$ cat config.mk
export PLATFORM = asap7
export DESIGN_NAME = dlx_fetch_stage_flat
export DESIGN_NICKNAME = d
export VERILOG_FILES = /design/src/rtl/dlx_fetch_stage_pkg.sv /design/src/rtl/dlx_fetch_stage_if.sv /design/src/rtl/dlx_ifid_reg.sv /design/src/rtl/dlx_fetch_stage.sv /design/src/flat_wrapper.sv
export SDC_FILE = /design/constraint.sdc
export NUM_CORES = 1
export LEC_CHECK = 0
export BUFFER_PORTS_ARGS = -buffer_cell BUFx2_ASAP7_75t_R
export CORE_ASPECT_RATIO = 1.2
export CORE_MARGIN = 1
export CORE_UTILIZATION = 25
export CORNER = TC
export DETAILED_ROUTE_END_ITERATION = 16
export GPL_TIMING_DRIVEN = 0
export PLACE_DENSITY = 0.46
export SLEW_MARGIN = 30
export SYNTH_ARGS = -nofsm -noshare
export SYNTH_HDL_FRONTEND = slang
export SYNTH_SLANG_ARGS = --single-unit
$ cat constraint.sdc
# times in ps, capacitances in fF
create_clock -name clk_i -period 330 [get_ports clk_i]
set_input_delay 16.5 -clock clk_i [delete_from_list [all_inputs] [get_ports clk_i]]
set_output_delay 16.5 -clock clk_i [all_outputs]
set_load 0.5 [all_outputs]
$ cat src/rtl/dlx_fetch_stage_pkg.sv
// dlx_fetch_stage_pkg: shared word width, NOP encoding and fetch FSM states.
package dlx_fetch_stage_pkg;
    localparam int WORD_W = 32;
    typedef logic [WORD_W-1:0] word_t;
    localparam word_t NOP = 32'd0;
    typedef enum logic [1:0] {
        S_BOOT   = 2'd0,
        S_RUN    = 2'd1,
        S_HALTED = 2'd2
    } state_t;
endpackage

$ cat src/rtl/dlx_fetch_stage_if.sv
// dlx_fetch_stage_if: ROM, control and IF/ID bundle of the fetch stage.
interface dlx_fetch_stage_if import dlx_fetch_stage_pkg::*; #(parameter int CNT_W = 16) ();
    word_t            pc_o;
    word_t            inst_i;
    logic             stall_i;
    logic             branch_taken_i;
    word_t            branch_target_i;
    logic             halt_i;
    word_t            ifid_inst_o;
    word_t            ifid_npc_o;
    logic             ifid_valid_o;
    logic [CNT_W-1:0] fetch_cnt_o;
    logic [1:0]       state_o;
    modport master (
        input  inst_i, stall_i, branch_taken_i, branch_target_i, halt_i,
        output pc_o, ifid_inst_o, ifid_npc_o, ifid_valid_o, fetch_cnt_o, state_o
    );
    modport slave (
        output inst_i, stall_i, branch_taken_i, branch_target_i, halt_i,
        input  pc_o, ifid_inst_o, ifid_npc_o, ifid_valid_o, fetch_cnt_o, state_o
    );
endinterface

$ cat src/rtl/dlx_ifid_reg.sv
// dlx_ifid_reg: IF/ID pipeline register; flush clears only the valid bit.
module dlx_ifid_reg import dlx_fetch_stage_pkg::*; (
    input  logic  clk_i,
    input  logic  reset_i,
    input  logic  i_load,
    input  logic  i_flush,
    input  word_t i_inst,
    input  word_t i_npc,
    output word_t o_inst,
    output word_t o_npc,
    output logic  o_valid
);
    word_t r_inst, r_npc;
    logic  r_valid;
    always_ff @(posedge clk_i or negedge reset_i) begin
        if (!reset_i) begin
            r_inst  <= NOP;
            r_npc   <= '0;
            r_valid <= 1'b0;
        end else if (i_flush) begin
            r_valid <= 1'b0;
        end else if (i_load) begin
            r_inst  <= i_inst;
            r_npc   <= i_npc;
            r_valid <= 1'b1;
        end
    end
    assign o_inst  = r_inst;
    assign o_npc   = r_npc;
    assign o_valid = r_valid;
endmodule

$ cat src/rtl/dlx_fetch_stage.sv
// dlx_fetch_stage: DLX instruction fetch with BOOT/RUN/HALTED control,
// branch redirect, stall hold and a saturating fetch counter.
module dlx_fetch_stage import dlx_fetch_stage_pkg::*; #(
    parameter word_t RESET_PC = 32'd0,
    parameter int    CNT_W    = 16
) (
    input logic               clk_i,
    input logic               reset_i,
    dlx_fetch_stage_if.master bus
);
    state_t           r_state, w_next;
    word_t            r_pc, w_pc_nxt;
    logic [CNT_W-1:0] r_cnt;
    logic             w_run, w_load, w_flush;
    always_ff @(posedge clk_i or negedge reset_i) begin
        if (!reset_i) r_state <= S_BOOT;
        else          r_state <= w_next;
    end
    // Halt outranks branch, branch outranks stall; the encoding 2'd3 falls back to BOOT.
    always_comb begin
        w_run    = r_state == S_RUN;
        w_flush  = w_run && (bus.halt_i || bus.branch_taken_i);
        w_load   = w_run && !bus.halt_i && !bus.branch_taken_i && !bus.stall_i;
        w_next   = r_state == S_BOOT   ? S_RUN :
                   w_run               ? (bus.halt_i ? S_HALTED : S_RUN) :
                   r_state == S_HALTED ? S_HALTED : S_BOOT;
        w_pc_nxt = (w_run && !bus.halt_i && bus.branch_taken_i) ? bus.branch_target_i :
                   w_load ? r_pc + 32'd1 : r_pc;
    end
    always_ff @(posedge clk_i or negedge reset_i) begin
        if (!reset_i) begin
            r_pc  <= RESET_PC;
            r_cnt <= '0;
        end else begin
            r_pc <= w_pc_nxt;
            if (w_load && r_cnt != '1) r_cnt <= r_cnt + 1'b1;
        end
    end
    dlx_ifid_reg u_ifid (
        .clk_i   (clk_i),
        .reset_i (reset_i),
        .i_load  (w_load),
        .i_flush (w_flush),
        .i_inst  (bus.inst_i),
        .i_npc   (r_pc + 32'd1),
        .o_inst  (bus.ifid_inst_o),
        .o_npc   (bus.ifid_npc_o),
        .o_valid (bus.ifid_valid_o)
    );
    assign bus.pc_o        = r_pc;
    assign bus.fetch_cnt_o = r_cnt;
    assign bus.state_o     = r_state;
endmodule

$ cat src/flat_wrapper.sv
// flat-port wrapper written by rule: the top's interface ports become plain ports
module dlx_fetch_stage_flat import dlx_fetch_stage_pkg::*;
#(
    parameter word_t RESET_PC = 32'd0,
    parameter int    CNT_W    = 16
)
  (clk_i, reset_i, bus_inst_i, bus_stall_i, bus_branch_taken_i, bus_branch_target_i, bus_halt_i, bus_pc_o, bus_ifid_inst_o, bus_ifid_npc_o, bus_ifid_valid_o, bus_fetch_cnt_o, bus_state_o);
  dlx_fetch_stage_if #(.CNT_W(CNT_W)) bus_i ();
  input logic clk_i;
  input logic reset_i;
  input wire logic [$bits(bus_i.inst_i)-1:0] bus_inst_i;
  input wire logic [$bits(bus_i.stall_i)-1:0] bus_stall_i;
  input wire logic [$bits(bus_i.branch_taken_i)-1:0] bus_branch_taken_i;
  input wire logic [$bits(bus_i.branch_target_i)-1:0] bus_branch_target_i;
  input wire logic [$bits(bus_i.halt_i)-1:0] bus_halt_i;
  output wire logic [$bits(bus_i.pc_o)-1:0] bus_pc_o;
  output wire logic [$bits(bus_i.ifid_inst_o)-1:0] bus_ifid_inst_o;
  output wire logic [$bits(bus_i.ifid_npc_o)-1:0] bus_ifid_npc_o;
  output wire logic [$bits(bus_i.ifid_valid_o)-1:0] bus_ifid_valid_o;
  output wire logic [$bits(bus_i.fetch_cnt_o)-1:0] bus_fetch_cnt_o;
  output wire logic [$bits(bus_i.state_o)-1:0] bus_state_o;
  assign bus_i.inst_i = bus_inst_i;
  assign bus_i.stall_i = bus_stall_i;
  assign bus_i.branch_taken_i = bus_branch_taken_i;
  assign bus_i.branch_target_i = bus_branch_target_i;
  assign bus_i.halt_i = bus_halt_i;
  assign bus_pc_o = bus_i.pc_o;
  assign bus_ifid_inst_o = bus_i.ifid_inst_o;
  assign bus_ifid_npc_o = bus_i.ifid_npc_o;
  assign bus_ifid_valid_o = bus_i.ifid_valid_o;
  assign bus_fetch_cnt_o = bus_i.fetch_cnt_o;
  assign bus_state_o = bus_i.state_o;
  dlx_fetch_stage #(.RESET_PC(RESET_PC), .CNT_W(CNT_W)) u_core (.clk_i(clk_i), .reset_i(reset_i), .bus(bus_i));
endmodule
After elaboration in Yosys (flattened, before gate mapping):

Index checks and enable logic that the tools add are counted.

* flip-flop bits (word level): 115
* bits in latches: 0
* RAM bits: 0
* memory bits (read-only): 0
* input bits: 69
* word-level logic and storage cells: 34
* memories kept: 0

* $add $sub $neg: 2
* multipliers: 0
* divide/modulo/power cells: 0
* $lt $le $gt $ge: 0
* equality and inequality tests: 3
* shifts and indexed selects: 0
* multiplexer cells: 8
* bitwise gates (word level): 1
* reductions and logical operators: 14

Operator list (number)
* $mux 32: 2
* $add 32x1->32 const B: 1
* $add 16x1->16 const B: 1
* $ne 16x16->1 const B: 1
* $mux 2: 4
* $logic_and 1x1->1: 6
* $reduce_bool 2->1: 2
* $logic_not 1->1: 3
* $eq 2x1->1 const B: 1
* $eq 2x2->1 const B: 1
* $logic_not 2->1: 1
* $mux 1: 2
* $reduce_and 2->1: 1
* $logic_or 1x1->1: 1
* $not 1->1: 1

Logic depth before layout (Yosys ltp):

Gate-level depths: netlist (run 1).

* depth in word-level cells: 6
* depth in mapped cells: 7

Modules after synthesis:

From an unflattened synthesis (run 1), not the netlist that was laid out.

* cell total of the unflattened synthesis: 629
* area, all modules: 91.708 µm²

By module, submodules not included
* dlx_fetch_stage: times used 1, cells an instance 347, area an instance 48.289 µm²
* dlx_ifid_reg: times used 1, cells an instance 282, area an instance 43.419 µm²

Worst setup path before layout (run 1):

Ideal clock, no wire load.

* kind: register to register
* start point: register u_core.r_pc[0], in the netlist u_core.bus.pc_o[0]
* end point: register u_core.u_ifid.r_npc[26], in the netlist u_core.u_ifid.o_npc[26]
* library setup time: 8.4 ps
* arrival time: 313.1 ps
* required time: 321.6 ps
* path slack: 8.5 ps
* stages on the path, launching flop included: 7
* cells stage by stage: DFFASRHQNx1 > OR5x1 > BUFx3 > OR4x2 > OR3x2 > OA211x2 > AO21x2

* longest elaborated chain between the ends: 1

Ends and longest elaborated chain
* start: declaration: line dlx_fetch_stage.sv:12 `word_t r_pc, w_pc_nxt;`
* start signal: assignment: line dlx_fetch_stage.sv:35 `r_pc <= w_pc_nxt;`
* $add 32x1->32: line dlx_fetch_stage.sv:45 `.i_npc (r_pc + 32'd1),`
* end signal: assignment: line dlx_ifid_reg.sv:24 `r_npc <= i_npc;`
* end: declaration: line dlx_ifid_reg.sv:13 `word_t r_inst, r_npc;`

No other way between the ends.
A chain may end at the register's enable or synchronous reset.

Final worst setup path (run 1):

* start point: register u_core.r_pc[4], in the netlist u_core.bus.pc_o[4]
* end point: register u_core.u_ifid.r_npc[26], in the netlist u_core.u_ifid.o_npc[26]

Same word-level chain as after synthesis.

==> impl_metrics.env, run 1 <==
export IMPL_status="finished, final reports clean"
export IMPL_fin_util_pct=38.01
export IMPL_synthArstFlopShare_pct=100.0
export IMPL_io_pins=184
export IMPL_grt_pass1_vias=7472
export IMPL_setup_ws_ps=4.893
export IMPL_worst_pin_slew_ps=105.2
export IMPL_fin_crit_ps=325.1
export IMPL_ys_warn_count=1
export IMPL_die_area_um2=423.9
export IMPL_ys_ff_latch=115
export IMPL_root_buffer="BUFx4"
export IMPL_post_route_period_util_pct=98.52
export IMPL_ir_drop_v=0.003183
export IMPL_initial_core_util_pct=25.22
export IMPL_ys_top_cells_by_area="DFFASRHQNx1, AO21x1, INVx1, AND2x2, XNOR2x2"
export IMPL_rrSetupSlack_ps=5
export IMPL_hpwl_um=1964
export IMPL_finClkSkew_ps=5.114
export IMPL_cts_sinks=115
export IMPL_synth_seq_area_share_pct=50.51
export IMPL_slew_headroom_pct=67.13
export IMPL_min_path_type="input port to register"
export IMPL_drv_slew=0
export IMPL_hold_slack_ps=3.758
export IMPL_postRouteAntennaNets=0
export IMPL_crit_fanout=7
export IMPL_ys_flop_type="DFFASRHQNx1"
export IMPL_wl_per_cell_um=2.052
export IMPL_design_area_um2=130.1
export IMPL_critPathKind="register to register"
export IMPL_cts_max_level=4
export IMPL_insertion_delay_ps=84
export IMPL_cts_inserted_buffers=17
export IMPL_total_power_mw=2.092
export IMPL_grt_usage_pct=7.706
export IMPL_synth_largest_area_cell="DFFASRHQNx1"
export IMPL_num_rows=75
export IMPL_drt_total_wl_um=2649
export IMPL_dpl_cell_area_um2=110.1
export IMPL_syn_inst=616
export IMPL_place_inst=1066
export IMPL_diodes=0
export IMPL_grt_max_degree=38
export IMPL_cp_start_kind="register"
export IMPL_leakagePower_nw=99.20
export IMPL_max_clock_freq_mhz=3076
export IMPL_die_w_um=18.96
export IMPL_grt_pass1_wl_um=4053
export IMPL_drt_pre_antenna_iters=4
export IMPL_end_kind="register"
export IMPL_crit_required_ps=405
export IMPL_portBuffers=183
export IMPL_synth_top_area_share_pct=50.51
export IMPL_p_per_area_nw_per_um2=16080
export IMPL_final_common_cell="BUFx2"
export IMPL_avgSynthCellArea_um2=0.1401
export IMPL_area_growth_pct=50.73
export IMPL_clkTransAtPathRegs_ps=14
export IMPL_dp_slack_ps=-26.06
export IMPL_layout_common_cells="BUFx2, INVx1, DFFASRHQNx1, TIEHIx1, AO21x1"
export IMPL_crit_arrival_ps=400
export IMPL_fin_setup_tns_ps=0
export IMPL_routed_via_count=7639
export IMPL_gr_total_overflow=0
export IMPL_netlist_area_um2=86.31
export IMPL_maxCapViolations=0
export IMPL_drt_drc_violations_left=0
export IMPL_drive_gt1_share_pct=47.85
export IMPL_reg2reg_depth=6
export IMPL_die_h_um=22.35
export IMPL_hold_viol_final=0
export IMPL_drtIter0Drc=112
export IMPL_clk_path_buf_depth=2
export IMPL_gp_congestion=0.5520
export IMPL_cts_tree="built"
export IMPL_synth_distinct_cells=33
export IMPL_vias_per_cell=5.917
export IMPL_fp_coreArea_um2=342.3
export IMPL_fin_cells=1291
export IMPL_setup_viol=0
export IMPL_rsz0062_at_grt="no"
export IMPL_min_path_cells=5
export IMPL_nets=1199
## what timing repair did
action,in CTS,in global routing
setup buffers,9,7
endpoints found under the setup margin,35,53
gates resized for setup,4,4
endpoints found under the hold margin,122,14
pin swaps,1,2
hold buffers,165,14
## kinds of logic (layout without fill, tap and decap cells)
logic type	count (synthesis)	after routing	share of synthesized area, %
flops	115	115	50.51
other cells	1	115	0.05068
simple gates	165	165	17.85
xor+xnor	21	21	3.902
buf+inv	161	572	9.291
compound gates	153	153	18.40
## worst max-delay path, stage by stage, from the launching register on
cell and delay, ps:
DFFASRHQNx1 67, OR5x1 50, BUFx3 26, OR4x2 58
OR3x2 46, OA211x2 41, AO21x2 26
## report_power, final
group          leakage (nW)  total, mW  switching (mW)  internal [mW]
Combinational          72.5      0.842           0.373          0.469
Sequential             19.0      0.757           0.116          0.642
Clock                  7.73      0.493           0.171          0.322
Total                  99.2       2.09           0.660           1.43
## registers in the layout (all words and copies together), names as in the netlist
name / cells
u_core.bus.state_o: 2
u_core.u_ifid.o_inst: 32
u_core.u_ifid.o_valid: 1
u_core.bus.pc_o: 32
u_core.u_ifid.o_npc: 32
u_core.bus.fetch_cnt_o: 16
## synthesized netlist by cell type, types with 5 or more instances
master and number:
AND2x2 50, OAI21x1 10, AO221x1 6, AO22x1 15, OR4x1 22, DFFASRHQNx1 115, BUFx2 27, NOR2x1 8
XNOR2x2 21, INVx1 131, OR5x1 8, OA21x2 5, AO21x1 90, OR3x1 21, NAND2x1 21, AND3x1 9
OR2x2 15, AO32x1 12
## path summary, 6_finish.rpt
check	from	to
worst max-delay path	u_core.bus.pc_o[4]	u_core.u_ifid.o_npc[26]
worst min-delay path	bus_inst_i[9]	u_core.u_ifid.o_inst[9]
worst max register to register	u_core.bus.pc_o[4]	u_core.u_ifid.o_npc[26]
worst min register to register	u_core.u_ifid.o_npc[18]	u_core.u_ifid.o_npc[18]
max in group asynchronous	reset_i	u_core.u_ifid.o_inst[23]
min in group asynchronous	reset_i	u_core.bus.fetch_cnt_o[7]
## area by class of cell
class                      count  area [µm²]
timing repair buffer         381       28.91
sequential                   115       43.59
fill                        1810       212.2
inverter                     131       5.730
tap                          150       4.374
multi-input combinational    339       34.74
tie                          115       5.030
clock inverter                 1     0.07290
buffer                        30       2.362
clock buffer                  29       5.278
## layer usage
metal  vias to the layer above  GRT usage, %  routed length, µm
M6                           0             0                  0
M5                           0         1.907                 75
M1                        2948             -                  -
M7                           -             0                  0
M2                        4228         17.11               1086
M3                         359         15.43               1271
M4                         104         3.241                215
Power figures use the tool's default switching activity.
==> run 2, diff against run 1 <==
--- a/config.mk
+++ b/config.mk
@@ -5,6 +5,7 @@
 export SDC_FILE = /design/constraint.sdc
 export NUM_CORES = 1
 export LEC_CHECK = 0
+export ABC_AREA = 1
 export BUFFER_PORTS_ARGS = -buffer_cell BUFx2_ASAP7_75t_R
 export CORE_ASPECT_RATIO = 1.2
 export CORE_MARGIN = 1
==> impl_metrics.env, run 2 <==
export IMPL_crit_arrival_ps=390
export IMPL_cts_inserted_buffers=17
export IMPL_synth_top_area_share_pct=46.76
export IMPL_insertion_delay_ps=85
export IMPL_grt_pass1_vias=7678
export IMPL_maxCapViolations=0
export IMPL_die_area_um2=454.5
export IMPL_grt_max_degree=48
export IMPL_root_buffer="BUFx4"
export IMPL_rsz0062_at_grt="no"
export IMPL_cts_sinks=115
export IMPL_p_sw_mw=0.2418
export IMPL_worst_pin_slew_ps=167.6
export IMPL_gp_congestion=0.5449
export IMPL_fp_coreArea_um2=369.6
export IMPL_drt_pre_antenna_iters=3
export IMPL_postRouteAntennaNets=0
export IMPL_crit_fanout=10
export IMPL_ir_drop_v=0.002525
export IMPL_cts_max_level=4
export IMPL_min_path_type="input port to register"
export IMPL_synth_distinct_cells=32
export IMPL_cp_start_kind="register"
export IMPL_die_h_um=23.15
export IMPL_fin_crit_ps=314.3
export IMPL_synth_most_common_cell="INVx1"
export IMPL_multi_input_area_um2=41.83
export IMPL_crit_required_ps=406
export IMPL_seq_power_share_pct=32.3
export IMPL_drtIter0Drc=154
export IMPL_grt_pass1_wl_um=4116
export IMPL_wl_per_cell_um=1.927
export IMPL_routed_via_count=7799
export IMPL_clkPwrFrac_pct=52.3
export IMPL_post_route_period_util_pct=95.23
export IMPL_layout_common_cells="BUFx2, INVx1, DFFASRHQNx1, TIEHIx1, OAI21x1"
export IMPL_nets=1292
export IMPL_fill_cells=1955
export IMPL_comb_power_share_pct=15.4
export IMPL_finClkSkew_ps=5.375
export IMPL_area_growth_pct=50.37
export IMPL_setup_ws_ps=15.73
export IMPL_final_common_cell="BUFx2"
export IMPL_drt_total_wl_um=2683
export IMPL_initial_core_util_pct=25.22
export IMPL_slew_headroom_pct=47.63
export IMPL_ys_flop_type="DFFASRHQNx1"
export IMPL_netlist_area_um2=93.23
export IMPL_num_rows=78
export IMPL_hold_viol_final=0
export IMPL_die_w_um=19.63
export IMPL_hpwl_um=2002
export IMPL_critPathKind="register to register"
export IMPL_switching_share_pct=27.03
export IMPL_ys_ff_latch=115
export IMPL_ys_warn_count=1
export IMPL_synthArstFlopShare_pct=100.0
export IMPL_drive_gt1_share_pct=47.98
export IMPL_gr_total_overflow=0
export IMPL_leakagePower_nw=119.1
export IMPL_setup_viol=0
export IMPL_clk_path_buf_depth=2
export IMPL_synth_seq_area_share_pct=46.76
export IMPL_cts_tree="built"
export IMPL_synthTopCellsByCount="INVx1, DFFASRHQNx1, OAI21x1"
export IMPL_io_pins=184
export IMPL_drt_drc_violations_left=0
export IMPL_avgSynthCellArea_um2=0.1413
export IMPL_synth_largest_area_cell="DFFASRHQNx1"
export IMPL_grt_usage_pct=7.390
export IMPL_dp_slack_ps=-13.59
export IMPL_status="finished, final reports clean"
export IMPL_clkTransAtPathRegs_ps=14
export IMPL_total_power_mw=0.8947
export IMPL_drv_slew=0
export IMPL_vias_per_cell=5.603
export IMPL_ys_top_cells_by_area="DFFASRHQNx1, OAI21x1, NAND2x1, INVx1, AOI22x1"
export IMPL_p_int_mw=0.6528
export IMPL_ff_latch_area_um2=43.59
export IMPL_end_kind="register"
export IMPL_portBuffers=183
export IMPL_syn_inst=660
export IMPL_diodes=0
export IMPL_fin_util_pct=37.93
export IMPL_p_per_area_nw_per_um2=6382
export IMPL_max_clock_freq_mhz=3182
run 2: layout make-up:
| cell class | count | share of cell area [%] |
|---|---|---|
| well taps | 156 | 3.245 |
| repair buffers | 430 | 22.88 |
| clock inverters | 2 | 0.1040 |
| inverters | 129 | 4.191 |
| clock buffers | 30 | 3.557 |
| plain buffers | 22 | 1.498 |
| tie cells | 115 | 3.588 |
| multi-input cells | 393 | 29.84 |
| flip-flops and latches | 115 | 31.10 |
run 2: power by group through the flow:
stage / Clock [mW] / Sequential (mW) / Combinational (mW)
floorplan: 0 / 0.293 / 0.0484
global placement: 0 / 0.295 / 0.0903
detailed placement: 0 / 0.294 / 0.0937
CTS: 0.480 / 0.289 / 0.136
global route: 0.495 / 0.289 / 0.147
finish: 0.468 / 0.289 / 0.138
run 2: cells by family after synthesis:
| family | synth area share [%] |
|---|---|
| XOR/XNOR | 2.753 |
| AND/OR/NAND/NOR | 20.75 |
| buffers and inverters | 8.445 |
| flip-flops | 46.76 |
| AO/OA/AOI/OAI | 21.24 |
| other | 0.04692 |
run 2: repair_timing:
item	4_1_cts	5_1_grt
hold buffers	230	14
resized for setup	1	6
hold endpoints to repair	148	14
setup buffers	0	1
pin swaps	0	1
setup endpoints to repair	6	21
run 2: final timing paths:
check | from | to | slack (ps) | cells after the start
setup / recovery | u_core.bus.state_o[0] | u_core.bus.pc_o[30] | 16 | 10
hold / removal | bus_branch_target_i[23] | u_core.bus.pc_o[23] | 5 | 6
setup reg to reg | u_core.bus.state_o[0] | u_core.bus.pc_o[30] | 16 | 10
hold reg to reg | u_core.bus.fetch_cnt_o[15] | u_core.bus.fetch_cnt_o[15] | 56 | 1
max in group asynchronous | reset_i | u_core.bus.pc_o[22] | 236 | 6
min in group asynchronous | reset_i | u_core.u_ifid.o_npc[0] | 16 | 6
run 2: layer usage:
layer,GRT usage [%],wire length [µm],up-vias,part of all wire (%)
M7,0,0,-,0
M5,2.324,104,0,3.9
M1,-,-,3093,-
M4,2.717,179,123,6.7
M2,16.08,1084,4271,40
M6,0,0,0,0
M3,15.01,1314,312,49
run 2: stage by stage:
step	setup TNS, ps	std cells	cell area, µm²	hold slack (ps)
4_1_cts	0	1377	138.9	-0.5230
2_1_floorplan	0	774	98.21	-4.663
3_5_place_dp	-48.17	1115	116.9	33.99
5_1_grt	0	1392	140.2	0.1903
3_3_place_gp	-59.81	1113	116.1	41.23
6_report	0	1392	140.2	4.925
run 2: critical path, stage by stage (launching register included):
cell	delay (ps)
DFFASRHQNx1	68
INVx3	16
NAND2x1	14
OR3x1	41
AND2x2	30
BUFx6f	25
BUFx4f	31
AOI22x1	20
BUFx2	23
OAI21x1	10
BUFx2	19
==> run 3, diff against run 2 <==
--- a/config.mk
+++ b/config.mk
@@ -13,7 +13,7 @@
 export CORNER = TC
 export DETAILED_ROUTE_END_ITERATION = 16
 export GPL_TIMING_DRIVEN = 0
-export PLACE_DENSITY = 0.46
+export PLACE_DENSITY = 0.53
 export SLEW_MARGIN = 30
 export SYNTH_ARGS = -nofsm -noshare
 export SYNTH_HDL_FRONTEND = slang
==> impl_metrics.env, run 3 (same netlist as run 2, synthesis figures left out) <==
export IMPL_maxCapViolations=0
export IMPL_grt_pass1_wl_um=4120
export IMPL_drt_pre_antenna_iters=4
export IMPL_crit_top_cell="BUFx2"
export IMPL_nets=1302
export IMPL_clk_path_buf_depth=2
export IMPL_p_sw_mw=0.2548
export IMPL_setup_viol=0
export IMPL_hold_end="u_core.bus.pc_o[14]"
export IMPL_drtIter0Drc=93
export IMPL_hpwl_um=1984
export IMPL_crit_arrival_ps=396
export IMPL_cts_inserted_buffers=17
export IMPL_hold_slack_ps=4.795
export IMPL_die_area_um2=454.5
export IMPL_diodes=0
export IMPL_drt_total_wl_um=2725
export IMPL_slew_headroom_pct=59.40
export IMPL_insertion_delay_ps=86
export IMPL_io_pins=184
export IMPL_portBuffers=183
export IMPL_min_path_type="input port to register"
export IMPL_drt_drc_violations_left=0
export IMPL_vias_per_cell=5.660
export IMPL_final_common_cell="BUFx2"
export IMPL_die_h_um=23.15
export IMPL_routed_via_count=7935
export IMPL_die_w_um=19.63
export IMPL_crit_fanout=10
export IMPL_fin_crit_ps=319.1
export IMPL_comb_power_share_pct=15.0
export IMPL_clkTransAtPathRegs_ps=14
export IMPL_end_kind="register"
export IMPL_cp_start_kind="register"
export IMPL_seq_power_share_pct=30.9
export IMPL_status="finished, final reports clean"
export IMPL_ir_drop_v=0.003385
export IMPL_p_int_mw=0.6783
export IMPL_cts_tree="built"
export IMPL_reg2reg_to="u_core.bus.pc_o[27]"
export IMPL_drive_gt1_share_pct=48.48
export IMPL_min_path_cells=6
export IMPL_num_rows=78
export IMPL_max_clock_freq_mhz=3134
export IMPL_critPathKind="register to register"
export IMPL_initial_core_util_pct=25.22
export IMPL_wl_per_cell_um=1.944
export IMPL_gr_total_overflow=0
export IMPL_grt_pass1_vias=7640
export IMPL_worst_pin_slew_ps=129.9
export IMPL_root_buffer="BUFx4"
export IMPL_ff_latch_area_um2=43.59
export IMPL_rrSetupSlack_ps=11
export IMPL_setup_ws_ps=10.90
export IMPL_min_delay_start="bus_branch_target_i[14]"
export IMPL_drv_slew=0
export IMPL_crit_chain="INVx3 > NAND2x1 > OR3x1 > AND2x2 > BUFx6f > BUFx4f > AOI22x1 > BUFx2 > OAI21x1 > BUFx2"
export IMPL_rsz0062_at_grt="no"
export IMPL_fin_setup_tns_ps=0
export IMPL_reg2reg_depth=10
export IMPL_finClkSkew_ps=5.972
export IMPL_crit_required_ps=407
export IMPL_p_per_area_nw_per_um2=6598
export IMPL_total_power_mw=0.9332
export IMPL_hold_viol_final=0
export IMPL_crit_slowest_cell="DFFASRHQNx1"
export IMPL_switching_share_pct=27.31
export IMPL_area_growth_pct=51.72
export IMPL_layout_common_cells="BUFx2, INVx1, DFFASRHQNx1, TIEHIx1, OAI21x1"
export IMPL_multi_input_area_um2=41.89
export IMPL_fill_cells=1857
export IMPL_fin_util_pct=38.27
export IMPL_dp_slack_ps=-12.92
export IMPL_post_route_period_util_pct=96.70
export IMPL_grt_usage_pct=7.378
export IMPL_r2r_start="u_core.bus.state_o[0]"
export IMPL_grt_max_degree=48
export IMPL_slowest_delay_ps=68
export IMPL_leakagePower_nw=120.9
export IMPL_postRouteAntennaNets=0
export IMPL_clkPwrFrac_pct=54.1
export IMPL_cts_sinks=115
export IMPL_cts_max_level=4
export IMPL_fp_coreArea_um2=369.6
export IMPL_gp_congestion=0.5416
==> run 3: cell count changes in the layout (fill, tap and decap cells not counted), moves of 2 or more <==
cell / previous run / this run
BUFx3: 5 / 9
BUFx10: 18 / 21
INVx3: 5 / 7
BUFx2: 445 / 447
==> run 3: worst max-delay path by stage <==
stage / startpoint / end / slack (ps) / depth (start not counted)
after detailed placement: u_core.bus.pc_o[6] / u_core.u_ifid.o_npc[16] / -13 / 7
final: u_core.bus.state_o[0] / u_core.bus.pc_o[27] / 11 / 10
after floorplan: u_core.bus.fetch_cnt_o[0] / u_core.bus.fetch_cnt_o[15] / 40 / 8
after global routing: u_core.bus.fetch_cnt_o[0] / u_core.bus.fetch_cnt_o[13] / 0.7 / 8
after CTS: u_core.bus.pc_o[6] / u_core.u_ifid.o_npc[16] / 2 / 7
after global placement: u_core.bus.pc_o[6] / u_core.u_ifid.o_npc[16] / -12 / 7
==> run 3: layer usage <==
metal | wire, µm | track usage (%) | vias to the layer above
M6 | 0 | 0 | 0
M1 | - | - | 3113
M7 | 0 | 0 | -
M5 | 121 | 2.755 | 0
M4 | 184 | 2.210 | 135
M3 | 1342 | 15.03 | 384
M2 | 1077 | 16.10 | 4303
==> run 3: through the flow <==
step	std cells	cell area [µm²]
after floorplan	774	98.21
after global placement	1113	116.1
after detailed placement	1115	117.0
after CTS	1377	139.4
after global routing	1402	141.4
final	1402	141.4
==> run 3: power by group through the flow <==
stage | Clock (mW) | Combinational (mW) | Sequential [mW]
2_1_floorplan | 0 | 0.0484 | 0.293
3_3_place_gp | 0 | 0.0898 | 0.295
3_5_place_dp | 0 | 0.0937 | 0.294
4_1_cts | 0.513 | 0.135 | 0.288
5_1_grt | 0.529 | 0.148 | 0.289
6_report | 0.505 | 0.140 | 0.289
==> run 3: what timing repair did <==
action                                  in CTS  in global routing
gates resized for setup                      1                  6
setup buffers                                0                  3
endpoints found under the hold margin      182                 22
endpoints found under the setup margin       6                 24
cloned                                       0                  0
pin swaps                                    0                  2
hold buffers                               230                 22
==> run 3: layout make-up <==
class / count / share of cell area [%]
Tap cell: 156 / 3.216
Timing Repair Buffer: 440 / 23.26
Tie cell: 115 / 3.556
Buffer: 22 / 1.464
Clock buffer: 27 / 3.649
Inverter: 129 / 4.154
Multi-Input combinational cell: 393 / 29.62
Clock inverter: 5 / 0.2680
Sequential cell: 115 / 30.82
==> run 3: critical path, delay by kind of cell, from the launching register on <==
family                 cells  cell delay (ps)
AO/OA/AOI/OAI              2               32
buffers and inverters      5              115
AND/OR/NAND/NOR            3               86
flip-flops                 1               68
